$ cat src/rtl/multicycle_ctrl_fsm.sv
// multicycle_ctrl_fsm: IF/ID/EX/MEM/WB control for the multi-cycle RV32I core with memory handshake timeout
module multicycle_ctrl_fsm #(
  parameter int XLEN      = 32,
  parameter int HALT_CODE = 10,
  parameter int TIMEOUT   = 255,
  parameter int CNT_W     = 32
) (
  input  logic             clk,
  input  logic             reset,
  input  logic [6:0]       opcode,
  input  logic             bcond,
  input  logic [XLEN-1:0]  x17,
  input  logic             mem_ready,
  output logic             mem_req,
  output logic             mem_we,
  output logic             i_or_d,
  output logic             ir_write,
  output logic             pc_write,
  output logic [1:0]       pc_src,
  output logic             alu_src_a,
  output logic [1:0]       alu_src_b,
  output logic [1:0]       alu_op_sel,
  output logic             aluout_write,
  output logic             reg_write,
  output logic [1:0]       wb_sel,
  output logic             is_halted,
  output logic [1:0]       err,
  output logic [2:0]       state,
  output logic [CNT_W-1:0] instret
);
  localparam logic [6:0] OP_R     = 7'b0110011;
  localparam logic [6:0] OP_I     = 7'b0010011;
  localparam logic [6:0] OP_LUI   = 7'b0110111;
  localparam logic [6:0] OP_AUIPC = 7'b0010111;
  localparam logic [6:0] OP_LOAD  = 7'b0000011;
  localparam logic [6:0] OP_STORE = 7'b0100011;
  localparam logic [6:0] OP_BR    = 7'b1100011;
  localparam logic [6:0] OP_JAL   = 7'b1101111;
  localparam logic [6:0] OP_JALR  = 7'b1100111;
  localparam logic [6:0] OP_SYS   = 7'b1110011;

  typedef enum logic [2:0] {
    S_IF = 3'd0, S_ID = 3'd1, S_EX = 3'd2, S_MEM = 3'd3,
    S_WB = 3'd4, S_HALT = 3'd5, S_ERR = 3'd6
  } state_t;

  state_t      st;
  logic        run;
  logic [15:0] wait_cnt;

  logic is_r, is_i, is_upper, is_load, is_store, is_br, is_jal, is_jalr, is_sys, legal;
  logic halt_req, timed_out;

  assign is_r      = opcode == OP_R;
  assign is_i      = opcode == OP_I;
  assign is_upper  = opcode == OP_LUI || opcode == OP_AUIPC;
  assign is_load   = opcode == OP_LOAD;
  assign is_store  = opcode == OP_STORE;
  assign is_br     = opcode == OP_BR;
  assign is_jal    = opcode == OP_JAL;
  assign is_jalr   = opcode == OP_JALR;
  assign is_sys    = opcode == OP_SYS;
  assign legal     = is_r | is_i | is_upper | is_load | is_store | is_br | is_jal | is_jalr | is_sys;
  assign halt_req  = is_sys && x17 == XLEN'(HALT_CODE);
  // wait_cnt counts earlier request cycles without ready; this is the last allowed one
  assign timed_out = mem_req && !mem_ready && wait_cnt == 16'(TIMEOUT - 1);
  assign state     = st;

  // datapath controls decoded from the current step, opcode and branch condition
  always_comb begin
    mem_req      = 1'b0;
    mem_we       = 1'b0;
    i_or_d       = 1'b0;
    ir_write     = 1'b0;
    pc_write     = 1'b0;
    pc_src       = 2'd0;
    alu_src_a    = 1'b0;
    alu_src_b    = 2'd0;
    alu_op_sel   = 2'd0;
    aluout_write = 1'b0;
    reg_write    = 1'b0;
    wb_sel       = 2'd0;
    is_halted    = 1'b0;
    case (st)
      S_IF: begin
        mem_req  = run;
        ir_write = run && mem_ready;
      end
      S_ID: begin
        alu_src_b    = 2'd1;
        aluout_write = 1'b1;
        pc_write     = is_sys && !halt_req;
      end
      S_EX: begin
        if (is_r || is_i) begin
          alu_src_a    = 1'b1;
          alu_src_b    = is_i ? 2'd1 : 2'd0;
          alu_op_sel   = 2'd1;
          aluout_write = 1'b1;
        end else if (is_upper) begin
          alu_src_b    = 2'd1;
          alu_op_sel   = 2'd1;
          aluout_write = 1'b1;
        end else if (is_load || is_store) begin
          alu_src_a    = 1'b1;
          alu_src_b    = 2'd1;
          aluout_write = 1'b1;
        end else if (is_br) begin
          alu_src_a  = 1'b1;
          alu_op_sel = 2'd2;
          pc_write   = 1'b1;
          pc_src     = bcond ? 2'd1 : 2'd0;
        end else if (is_jal) begin
          pc_write  = 1'b1;
          pc_src    = 2'd1;
          reg_write = 1'b1;
          wb_sel    = 2'd2;
        end else if (is_jalr) begin
          alu_src_a = 1'b1;
          alu_src_b = 2'd1;
          pc_write  = 1'b1;
          pc_src    = 2'd2;
          reg_write = 1'b1;
          wb_sel    = 2'd2;
        end
      end
      S_MEM: begin
        mem_req  = 1'b1;
        i_or_d   = 1'b1;
        mem_we   = is_store;
        pc_write = is_store && mem_ready;
      end
      S_WB: begin
        reg_write = 1'b1;
        wb_sel    = is_load ? 2'd1 : 2'd0;
        pc_write  = 1'b1;
      end
      default: is_halted = 1'b1;
    endcase
  end

  // step sequencing, sticky error code, request wait counter and retire counter
  always_ff @(posedge clk or negedge reset) begin
    if (!reset) begin
      st       <= S_IF;
      run      <= 1'b0;
      err      <= 2'd0;
      wait_cnt <= 16'd0;
      instret  <= '0;
    end else begin
      run      <= 1'b1;
      instret  <= instret + CNT_W'(pc_write);
      wait_cnt <= (mem_req && !mem_ready) ? wait_cnt + 16'd1 : 16'd0;
      case (st)
        S_IF: begin
          if (timed_out) begin
            st  <= S_ERR;
            err <= 2'd2;
          end else if (mem_req && mem_ready) st <= S_ID;
        end
        S_ID: begin
          if (is_sys) st <= halt_req ? S_HALT : S_IF;
          else if (!legal) begin
            st  <= S_ERR;
            err <= 2'd1;
          end else st <= S_EX;
        end
        S_EX: st <= (is_load || is_store) ? S_MEM : (is_br || is_jal || is_jalr) ? S_IF : S_WB;
        S_MEM: begin
          if (timed_out) begin
            st  <= S_ERR;
            err <= 2'd2;
          end else if (mem_ready) st <= is_store ? S_IF : S_WB;
        end
        S_WB: st <= S_IF;
        default: st <= st;
      endcase
    end
  end
endmodule

$ cat config.mk
export PLATFORM = ihp-sg13g2
export DESIGN_NAME = multicycle_ctrl_fsm
export DESIGN_NICKNAME = d
export VERILOG_FILES = /design/src/rtl/multicycle_ctrl_fsm.sv
export SDC_FILE = /design/constraint.sdc
export NUM_CORES = 1
export LEC_CHECK = 0
export CORE_ASPECT_RATIO = 0.6
export CORE_MARGIN = 17
export CORE_UTILIZATION = 40
export CTS_BUF_LIST = sg13g2_buf_2
export DETAILED_ROUTE_END_ITERATION = 12
export DONT_BUFFER_PORTS = 1
export GPL_TIMING_DRIVEN = 1
export PLACE_DENSITY = 0.63
export SLEW_MARGIN = 15
export SYNTH_ARGS = -nofsm -noshare
export SYNTH_HDL_FRONTEND = slang
export SYNTH_SLANG_ARGS = --single-unit
$ cat constraint.sdc
create_clock -name clk -period 1.7 [get_ports clk]
set_input_delay 0.085 -clock clk [delete_from_list [all_inputs] [get_ports clk]]
set_output_delay 0.085 -clock clk [all_outputs]
set_load 0.1 [all_outputs]
* After elaboration in Yosys (flattened, before gate mapping)
Index checks and enable logic that the tools add are counted. Widths: inputs -> output; s select.
Storage, ports and cells: register bits 54, output and inout bits 54, logic and storage cells 128
Operators by class: add/subtract/negate cells 2, eq/ne operators 21, multiplexer cells 71, bitwise operators 8, reduce and logical (&&, ||, !) cells 21
Operator list (number):
- $mux 2 | 20
- $add 32x1->32 | 1
- $eq 32x4->1 const B | 1
- $mux 1 | 32
- $mux 3 | 10
- $eq 7x7->1 const B | 4
- $eq 7x6->1 const B | 3
- $add 16x1->16 const B | 1
- $eq 16x8->1 const B | 1
- $mux 16 | 1
- $pmux 3 s5 | 1
- $eq 7x5->1 const B | 2
- $or 1x1->1 | 8
- $pmux 1 s2 | 4
- $pmux 2 s2 | 2
- $eq 7x2->1 const B | 1
- $logic_and 1x1->1 | 7
- $eq 3x2->1 const B | 2
- $ne 3x3->1 const B | 2
- $logic_or 1x1->1 | 5
- $reduce_bool 5->1 | 1
- $reduce_or 5->1 | 1
- $ne 2x2->1 const B | 2
- $pmux 1 s4 | 1
- other kinds (9) | 10

* Longest topological paths before layout
Gate-level depths: netlist of run 1.
word-level depth 12, depth in mapped cells 10

* Worst setup path after synthesis of run 1
Ideal clock, no wire load.
path kind reg2out, start point register st[1] (netlist: state[1]), end point output port pc_src[0], arrival time 2.216 ns, setup slack -0.601 ns, stages on the path, launching flop included 7, path buffers 1, cell sequence dfrbpq_1 -> nand2b_1 -> or4_1 -> buf_1 -> nor2_1 -> a22oi_1 -> inv_1
On the way: cells in the longest elaborated chain, start to end 2
Ends and longest elaborated chain:
- start, declared | RTL line 47 | state_t st;
- start signal, assigned | RTL line 162 | if (is_sys) st <= halt_req ? S_HALT : S_IF;
- start signal, assigned | RTL line 168 | S_EX: st <= (is_load || is_store) ? S_MEM : (is_br || is_jal || is_jalr) ? S_IF : S_WB;
- start signal, assigned | RTL line 173 | end else if (mem_ready) st <= is_store ? S_IF : S_WB;
- $eq 3x2->1 | RTL line 84 | case (st)
- $mux 2 | RTL line 84
- end, declared | RTL line 19 | output logic [1:0] pc_src,
No other way between the ends.

* Worst setup path in the final report of run 1
start point register st[2] (netlist: state[2]), end point output port pc_write
On the way: cells in the longest elaborated chain, start to end 2, elaborated cells between the ends (all ways) 5, those cells by class eq/ne (4); mux (1)
Ends and longest elaborated chain:
- $eq 3x3->1, or another cell as far along | RTL line 84
- $pmux 1 s4 * | RTL line 84
- end, declared | RTL line 18 | output logic pc_write,
Mark *: on every way between the ends. The rest lies on a longest branch, timed or not.

==> flow_metrics.tcl, run 1 <==
set metrics [dict create \
    placed_area_um2 6130 \
    cp_slowest_cell "dfrbpq_2" \
    cp_max_fo 8 \
    synth_area_leaders "dfrbpq_1 (47%), xor2_1 (7.2%), xnor2_1 (5.1%)" \
    finalCriticalPeriod_ns 1.56 \
    coreArea_um2 13300 \
    grt_pass1_wl_um 17500 \
    crit_path_start_kind "flip-flop" \
    cts.path.max_buffers 2 \
    n_tap_cell 0 \
    path_common_cell "buf_8" \
    antennaDiodeCount 0 \
    io_buffers 0 \
    tightest_slew_ns 0.523 \
    wl_metal3_um 5600 \
    remaining_drc_errors 0 \
    yosysUniqueCellTypes 32 \
    routed_wl_um 11400 \
    ys_seq_area_share_pct 46.9 \
    synth_common_cells "dfrbpq_1 (54), nor2_1 (34), xor2_1 (28), inv_1 (27), nor3_1 (25)" \
    gp_congestion 0.546 \
    metal2_length_um 5680 \
    maxSlewViolCount 0 \
    fin_ws_ns 0.135 \
    fp.dieW_um 187 \
    grt_pass1_vias 2705 \
    ir_worst_vdd_uv 6420 \
    p_switching_mw 1.72 \
    syn_avg_cell_area_um2 16.9 \
    dieArea_um2 23600 \
    p_leak_nw 459 \
    cts_tree "built" \
    dpl_worst_slack_ns 0.125 \
    rsz0062_at_grt "false" \
    start_util_pct 42.5 \
    cts-root-buf "buf_2" \
    metal4_length_um 75 \
    synth_top_area_share_pct 46.9 \
    grt_max_degree 55 \
    p_int_mw 2.49 \
    h-tree-depth 3 \
    drtIter0Drc 100 \
    antenna_found_initial 0 \
    status "complete, no violations" \
    synth_largest_area_cell "dfrbpq_1" \
    cp_top_family "simple AND/OR/NAND/NOR gates" \
    gr-total-overflow 0 \
    dr.pass1.iters 4 \
    skew_ns 0.0155 \
    wl_per_cell_um 27.3 \
    row_count 23 \
    cp_num_cells 8 \
    p_per_area_nw_per_um2 662 \
    p_clk_share_pct 10.2 \
    die_h_um 126 \
    hold_path.class "input pin to flip-flop" \
    dp_hpwl_um 8960 \
    crit_chain "nand2b_2 -> nor2_1 -> and4_2 -> a221oi_1 -> buf_8 -> buf_1 -> inv_1 -> buf_8" \
    worstSkewPairLatency_ns 0.29 \
    power_frac_comb_pct 41.6 \
    vias_per_cell 6.14 \
    grtUsageTotal_pct 6.42 \
    area_delta_synth_final_pct 12.8 \
    numCtsBuffers 9 \
    reg2reg_depth 8 \
    worstPathArrival_ns 1.48 \
    nets 455 \
    ant_nets 0 \
    io_pins 97 \
    p_sw_share_pct 40.8 \
    netlist_area_um2 5640 \
    cp_num_buf_inv 4 \
    timing.fmax_mhz 639 \
    cts_sinks 54 \
    hold_viol_final 0 \
    drv_fanout 0 \
    setup_violations 0 \
    setup_tns_ns 0 \
    cpPeakStageDelay_ns 0.23 \
    cap_violations 0 \
    yosys_warnings 1 \
    cts.clk_slew.worst_paths_ns 0.08 \
    netlist_instances 334 \
    layout-drive-gt1-share_pct 14.4 \
    crit_required_ns 1.62 \
    pwr-share-seq_pct 48.2 \
    totalPowerFinal_mw 4.21 \
    finalInstanceArea_um2 6360 \
    cts_setup_buffers 0 \
    crit_type "flip-flop to primary output" \
    crit_path_end_kind "primary output" \
    min_period_over_period_pct 92.1 \
    dominantRegCellSynth "dfrbpq_1" \
    synth_most_common_cell "dfrbpq_1" \
    whs_path_depth 3 \
    via_count 2553 \
    synth-seq-cells 54 \
    synth_nets 377 \
    slew_headroom_pct 79.1 \
]
-- placed cells by master (no fill, tap or decap) --
| cell | instances |
|---|---|
| xor2_1 | 28 |
| tiehi | 1 |
| nor4_2 | 12 |
| nor2_1 | 32 |
| nand2_1 | 20 |
| nor2b_1 | 4 |
| dlygate4sd3_1 | 2 |
| and2_2 | 1 |
| nor3_2 | 5 |
| nor4_1 | 13 |
| and4_2 | 1 |
| nand2b_2 | 1 |
| nor2_2 | 2 |
| nand4_1 | 11 |
| buf_2 | 22 |
| nand3_1 | 13 |
| and4_1 | 2 |
| xnor2_1 | 20 |
| dfrbpq_1 | 47 |
| or4_1 | 3 |
| and3_1 | 2 |
| and2_1 | 4 |
| nand2b_1 | 7 |
| a21oi_1 | 3 |
| nand3b_1 | 4 |
| buf_8 | 8 |
| a22oi_1 | 3 |
| a21o_1 | 6 |
| dfrbpq_2 | 7 |
| inv_2 | 1 |
| a221oi_1 | 3 |
| tielo | 1 |
| inv_1 | 28 |
| or3_1 | 1 |
| nor3_1 | 24 |
| o21ai_1 | 9 |
| buf_1 | 65 |
-- per-layer routing --
metal,vias up,global-route usage (%),share of wire [%]
Metal5,-,0,0
Metal4,0,0.0195,0.66
Metal3,22,11.7,49
Metal2,1186,14.3,50
Metal1,1345,-,-
-- through the flow --
step | cells | utilization (%) | hold slack (ns)
finish | 416 | 47.9 | 0.0304
detailed placement | 390 | 46.2 | 0.240
global placement | 390 | 46.2 | 0.232
CTS | 407 | 47.4 | 0.0166
global route | 416 | 47.9 | 0.0211
floorplan | 334 | - | 0.182
-- worst reg2reg max path: stages, from the launching register on --
cell	delay (ns)
dfrbpq_2	0.23
nand2b_2	0.16
nor2_1	0.07
and4_2	0.21
a221oi_1	0.12
buf_8	0.12
buf_1	0.17
nor4_2	0.18
xor2_1	0.12
-- cells by family (layout without fill, tap and decap cells) --
kind of cell	after synthesis	count (layout)	share of synthesized area, %
buffers and inverters	44	126	6.92
xor gates and xnor gates	48	48	12.4
AOI/OAI and AO/OA	24	24	4.63
and+or+nand+nor	162	162	28.9
DFF	54	54	46.9
other	2	2	0.257
-- registers in the layout (all words and copies together), names as in the netlist --
register,cells
run,1
wait_cnt,16
err,2
instret,32
state,3
-- area by class of cell --
cell class | instances | area (µm²)
fill | 781 | 6910
sequential | 54 | 2660
multi-input combinational | 234 | 2640
timing repair buffer | 84 | 775
inverter | 27 | 149
clock buffer | 13 | 118
tie | 2 | 14.5
clock inverter | 2 | 10.9
-- power by group through the flow --
stage	Sequential, mW	Combinational [mW]	Clock (mW)
floorplan	2.61	0.887	0
global placement	2.06	1.72	0
detailed placement	2.07	1.72	0
CTS	2.03	1.75	0.442
global route	2.04	1.86	0.484
finish	2.03	1.75	0.429
-- path summary, 6_finish.rpt --
path | startpoint | end | slack, ns
setup reg to reg | state[2]$_DFFE_PN0P_ | instret[31]$_DFF_PN0_ | 0.20
max in group asynchronous | reset | instret[21]$_DFF_PN0_ | 0.75
hold / removal | opcode[2] | state[0]$_DFFE_PN0P_ | 0.03
setup / recovery | state[2]$_DFFE_PN0P_ | pc_write | 0.14
hold reg to reg | instret[30]$_DFF_PN0_ | instret[30]$_DFF_PN0_ | 0.31
min in group asynchronous | reset | wait_cnt[13]$_DFF_PN0_ | 0.61
-- what timing repair did --
action	CTS	global route
endpoints found under the setup margin	0	2
resized for setup	0	3
hold endpoints to repair	55	0
hold buffers	2	0
No activity file was read; power rests on OpenSTA's default activity.
==> inputs of run 2 (changes only) <==
--- a/config.mk
+++ b/config.mk
@@ -7,12 +7,13 @@
 export LEC_CHECK = 0
 export CORE_ASPECT_RATIO = 0.6
 export CORE_MARGIN = 17
-export CORE_UTILIZATION = 40
+export CORE_UTILIZATION = 45
 export CTS_BUF_LIST = sg13g2_buf_2
 export DETAILED_ROUTE_END_ITERATION = 12
 export DONT_BUFFER_PORTS = 1
 export GPL_TIMING_DRIVEN = 1
-export PLACE_DENSITY = 0.63
+export PLACE_DENSITY = 0.69
+export SKIP_CTS_REPAIR_TIMING = 1
 export SLEW_MARGIN = 15
 export SYNTH_ARGS = -nofsm -noshare
 export SYNTH_HDL_FRONTEND = slang
==> run 2 against run 1 <==
The flow now finishes with violations (fanout limit). Die area shrank 8.7%. Core utilization grew 4.4 points. Clock-buffer cell count up 1. Largest cell class unchanged.
==> flow_metrics.tcl, run 2 (synthesis gave the netlist of run 1 again) <==
set metrics [dict create \
    status "finished, violations left" \
    violations "fanout limit" \
    dp_hpwl_um 8450 \
    via_count 2538 \
    totalPowerFinal_mw 4.16 \
    cp_slowest_cell "dfrbpq_2" \
    slew_headroom_pct 80.4 \
    cts-root-buf "buf_2" \
    antenna_found_initial 0 \
    mostFrequentLayoutCell "buf_1" \
    layout-drive-gt1-share_pct 15.3 \
    power_frac_comb_pct 40.9 \
    finalCriticalPeriod_ns 1.59 \
    p_switching_mw 1.69 \
    r2r-start "state[0]$_DFFE_PN0P_" \
    dr.pass1.iters 4 \
    tightest_slew_ns 0.491 \
    cpPeakStageDelay_ns 0.23 \
    ir_worst_vdd_uv 9260 \
    crit_path_end "pc_write" \
    crit_type "flip-flop to primary output" \
    crit_chain "nand2b_2 -> or4_1 -> o21ai_1 -> a221oi_1 -> buf_8 -> buf_2 -> inv_1 -> buf_8" \
    fp.dieW_um 179 \
    crit_path_start_kind "flip-flop" \
    placed_area_um2 6030 \
    h-tree-depth 3 \
    row_count 22 \
    crit_required_ns 1.62 \
    wl_per_cell_um 26.5 \
    post-route-util_pct 52.3 \
    gp_congestion 0.607 \
    hold_viol_final 0 \
    drtIter0Drc 164 \
    vias_per_cell 6.27 \
    crit_path_end_kind "primary output" \
    grtUsageTotal_pct 6.66 \
    reg2reg_to "state[0]$_DFFE_PN0P_" \
    worstPathArrival_ns 1.50 \
    worstSetupStartpoint "state[2]$_DFFE_PN0P_" \
    cp_max_fo 8 \
    hold_path.class "input pin to flip-flop" \
    remaining_drc_errors 0 \
    dieArea_um2 21600 \
    start_util_pct 47.1 \
    p_leak_nw 382 \
    io_pins 97 \
    grt_pass1_vias 2658 \
    pwr-share-seq_pct 48.7 \
    routed_wl_um 10700 \
    worstSkewPairLatency_ns 0.28 \
    io_buffers 0 \
    path_common_cell "buf_8" \
    p_sw_share_pct 40.6 \
    coreArea_um2 12000 \
    gr-total-overflow 0 \
    min_period_over_period_pct 93.5 \
    area_delta_synth_final_pct 11.0 \
    p_per_area_nw_per_um2 664 \
    die_h_um 121 \
    largest_reg_flops 32 \
    drv_fanout 1 \
    cts_tree "built" \
    numCtsBuffers 9 \
    maxSlewViolCount 0 \
    grt_pass1_wl_um 16600 \
    largest-register "instret" \
    regToRegSetupSlack_ns 0.12 \
    p_clk_share_pct 10.4 \
    cap_violations 0 \
    cts.clk_slew.worst_paths_ns 0.08 \
    nets 443 \
    setup_violations 0 \
    grt_max_degree 55 \
    cts_sinks 54 \
    final_cell_mix "buf_1 (52), dfrbpq_1 (47), nor2_1 (31)" \
    timing.fmax_mhz 629 \
    finalInstanceArea_um2 6260 \
    ant_nets 0 \
    reg2reg_depth 7 \
    antennaDiodeCount 0 \
    n_tap_cell 0 \
    p_int_mw 2.47 \
    cts.path.max_buffers 2 \
    setup_tns_ns 0 \
    skew_ns 0.0135 \
]
run 2: final cells by class:
type                       count  area (µm²)
clock buffer                  14         127
clock inverter                 2        10.9
fill                         680        5710
inverter                      27         147
multi-input combinational    234        2640
sequential                    54        2660
tie                            2        14.5
timing repair buffer          72         664
run 2: metal layers:
| metal | up-vias | wire, µm | GRT usage (%) |
|---|---|---|---|
| Metal4 | 0 | 267 | 0 |
| Metal2 | 1164 | 5570 | 15.7 |
| Metal5 | - | 0 | 0 |
| Metal3 | 62 | 4910 | 11.4 |
| Metal1 | 1312 | - | - |
run 2: power groups by stage:
stage               Clock, mW  Sequential, mW  Combinational [mW]
floorplan                   0            2.61               0.887
global placement            0            2.06                1.66
detailed placement          0            2.06                1.67
CTS                     0.445            2.02                1.67
global route            0.492            2.04                1.79
finish                  0.430            2.03                1.70
run 2: stage by stage:
| stage | setup slack, ns | hold slack (ns) | instances |
|---|---|---|---|
| CTS | 0.0634 | -0.0598 | 402 |
| finish | 0.110 | 0.0483 | 405 |
| floorplan | -0.0673 | 0.182 | 334 |
| detailed placement | 0.0575 | 0.237 | 386 |
| global route | -0.000396 | 0.0132 | 405 |
| global placement | 0.0901 | 0.228 | 386 |
run 2: worst min-delay path by stage:
stage,start,cells after the start,to
2_1_floorplan,reset,0,err[0]$_DFFE_PN0P_
3_3_place_gp,reset,0,instret[4]$_DFF_PN0_
3_5_place_dp,reset,0,wait_cnt[12]$_DFF_PN0_
4_1_cts,reset,0,wait_cnt[10]$_DFF_PN0_
5_1_grt,opcode[4],4,state[1]$_DFFE_PN0P_
6_report,opcode[4],4,state[1]$_DFFE_PN0P_
run 2: critical path: cells and delay by family (launching register included):
family / cells / cell delay [ns]
compound gates: 2 / 0.21
buf+inv: 4 / 0.41
flops: 1 / 0.23
simple gates: 2 / 0.37
==> inputs of run 3 (changes only) <==
==> constraint.sdc (replaced) <==
create_clock -name clk -period 1.8 [get_ports clk]
set_input_delay 0.09 -clock clk [delete_from_list [all_inputs] [get_ports clk]]
set_output_delay 0.09 -clock clk [all_outputs]
set_load 0.1 [all_outputs]
==> run 3 against run 2 <==
The run still ends with fanout limit unresolved. Final area down 0.35%. Core utilization decreased by 0.18 points. Sequential power down 6%. Critical endpoint is now instret[28]$_DFF_PN0_.
==> flow_metrics.tcl, run 3 (synthesis gave the netlist of run 1 again) <==
set metrics [dict create \
    layout-drive-gt1-share_pct 13.3 \
    crit_type "flip-flop to flip-flop" \
    p_clk_share_pct 10.5 \
    remaining_drc_errors 0 \
    p_sw_share_pct 41.1 \
    dp_hpwl_um 8670 \
    tightest_slew_ns 0.506 \
    skew_ns 0.0114 \
    ant_nets 0 \
    coreArea_um2 12000 \
    largest_reg_flops 32 \
    maxSlewViolCount 0 \
    area_delta_synth_final_pct 10.6 \
    cp_max_fo 8 \
    p_switching_mw 1.62 \
    drv_fanout 1 \
    fp.dieW_um 179 \
    cts-root-buf "buf_2" \
    hold_path.class "input pin to flip-flop" \
    rsz0062_at_grt "false" \
    ir_worst_vdd_uv 5710 \
    p_leak_nw 383 \
    io_buffers 0 \
    hold_viol_final 0 \
    antennaDiodeCount 0 \
    crit_path_end_kind "flip-flop" \
    timing.fmax_mhz 605 \
    cts.path.max_buffers 2 \
    crit_path_start_kind "flip-flop" \
    crit_required_ns 1.94 \
    setup_violations 0 \
    finalNonFillerCells 405 \
    antenna_found_initial 0 \
    worstSkewPairLatency_ns 0.28 \
    num-fill-cells 682 \
    cts_tree "built" \
    dr.pass1.iters 4 \
    n_tap_cell 0 \
    post-route-util_pct 52.1 \
    dieArea_um2 21600 \
    io_pins 97 \
    drtIter0Drc 121 \
    vias_per_cell 6.33 \
    grtUsageTotal_pct 6.82 \
    via_count 2565 \
    h-tree-depth 3 \
    largest-register "instret" \
    grt_max_degree 55 \
    min_period_over_period_pct 91.9 \
    numCtsBuffers 9 \
    violations "fanout limit" \
    start_util_pct 47.1 \
    finalCriticalPeriod_ns 1.65 \
    pwr-share-seq_pct 48.6 \
    setup_tns_ns 0 \
    slew_headroom_pct 79.8 \
    cts_sinks 54 \
    grt_pass1_wl_um 16900 \
    die_h_um 121 \
    cts.clk_slew.worst_paths_ns 0.08 \
    mostFrequentLayoutCell "buf_1" \
    status "finished, violations left" \
    worstPathArrival_ns 1.79 \
    final_cell_mix "buf_1 (55), dfrbpq_1 (51), nor2_1 (32)" \
    p_per_area_nw_per_um2 630 \
    nets 443 \
    routed_wl_um 11000 \
    gr-total-overflow 0 \
    wl_per_cell_um 27.1 \
    p_int_mw 2.32 \
    dp.cells 386 \
    gp_congestion 0.553 \
    reg2reg_depth 8 \
    cap_violations 0 \
    grt_pass1_vias 2631 \
    whs_path_depth 4 \
    power_frac_comb_pct 40.9 \
    row_count 22 \
]
[run 3: per-layer routing]
layer / GRT usage [%] / wire length, µm
Metal5: 0 / 2
Metal3: 11.8 / 4950
Metal2: 15.9 / 5680
Metal4: 0.0429 / 342
[run 3: worst paths after layout]
path,from,slack (ns),endpoint
worst max-delay path,instret[5]$_DFF_PN0_,0.15,instret[28]$_DFF_PN0_
worst min-delay path,opcode[4],0.04,state[1]$_DFFE_PN0P_
worst max register to register,instret[5]$_DFF_PN0_,0.15,instret[28]$_DFF_PN0_
worst min register to register,instret[27]$_DFF_PN0_,0.32,instret[27]$_DFF_PN0_
max in group asynchronous,reset,1.27,instret[24]$_DFF_PN0_
min in group asynchronous,reset,0.49,instret[2]$_DFF_PN0_
[run 3: layout make-up]
class                      instances  area (µm²)  share of cell area [%]
timing repair buffer              72         653                    10.5
clock inverter                     2        10.9                   0.174
tie                                2        14.5                   0.233
sequential                        54        2650                    42.5
inverter                          27         147                    2.36
multi-input combinational        234        2640                    42.3
clock buffer                      14         127                    2.04
[run 3: worst max-delay path, stage by stage (launching register included)]
cell and delay (ns):
dfrbpq_1 0.21, and4_1 0.21, nand4_1 0.26, nor3_2 0.17
nand4_1 0.12, buf_1 0.17, buf_1 0.13, nor3_2 0.11
xor2_1 0.14
[run 3: metrics by stage]
step	instance area [µm²]	setup WS, ns	total power, mW	hold WS (ns)
global placement	6020	0.234	3.51	0.234
detailed placement	6020	0.184	3.52	0.237
finish	6240	0.146	3.93	0.0371
global route	6240	0.0379	4.09	0.0177
floorplan	5690	0.00475	3.27	0.187
CTS	6150	0.105	3.91	-0.0631
[run 3: power by group through the flow]
stage / Sequential (mW) / Clock, mW / Combinational (mW)
after floorplan: 2.45 / 0 / 0.823
after detailed placement: 1.94 / 0 / 1.58
final: 1.91 / 0.415 / 1.61
after global routing: 1.92 / 0.468 / 1.70
after global placement: 1.94 / 0 / 1.56
after CTS: 1.90 / 0.427 / 1.58
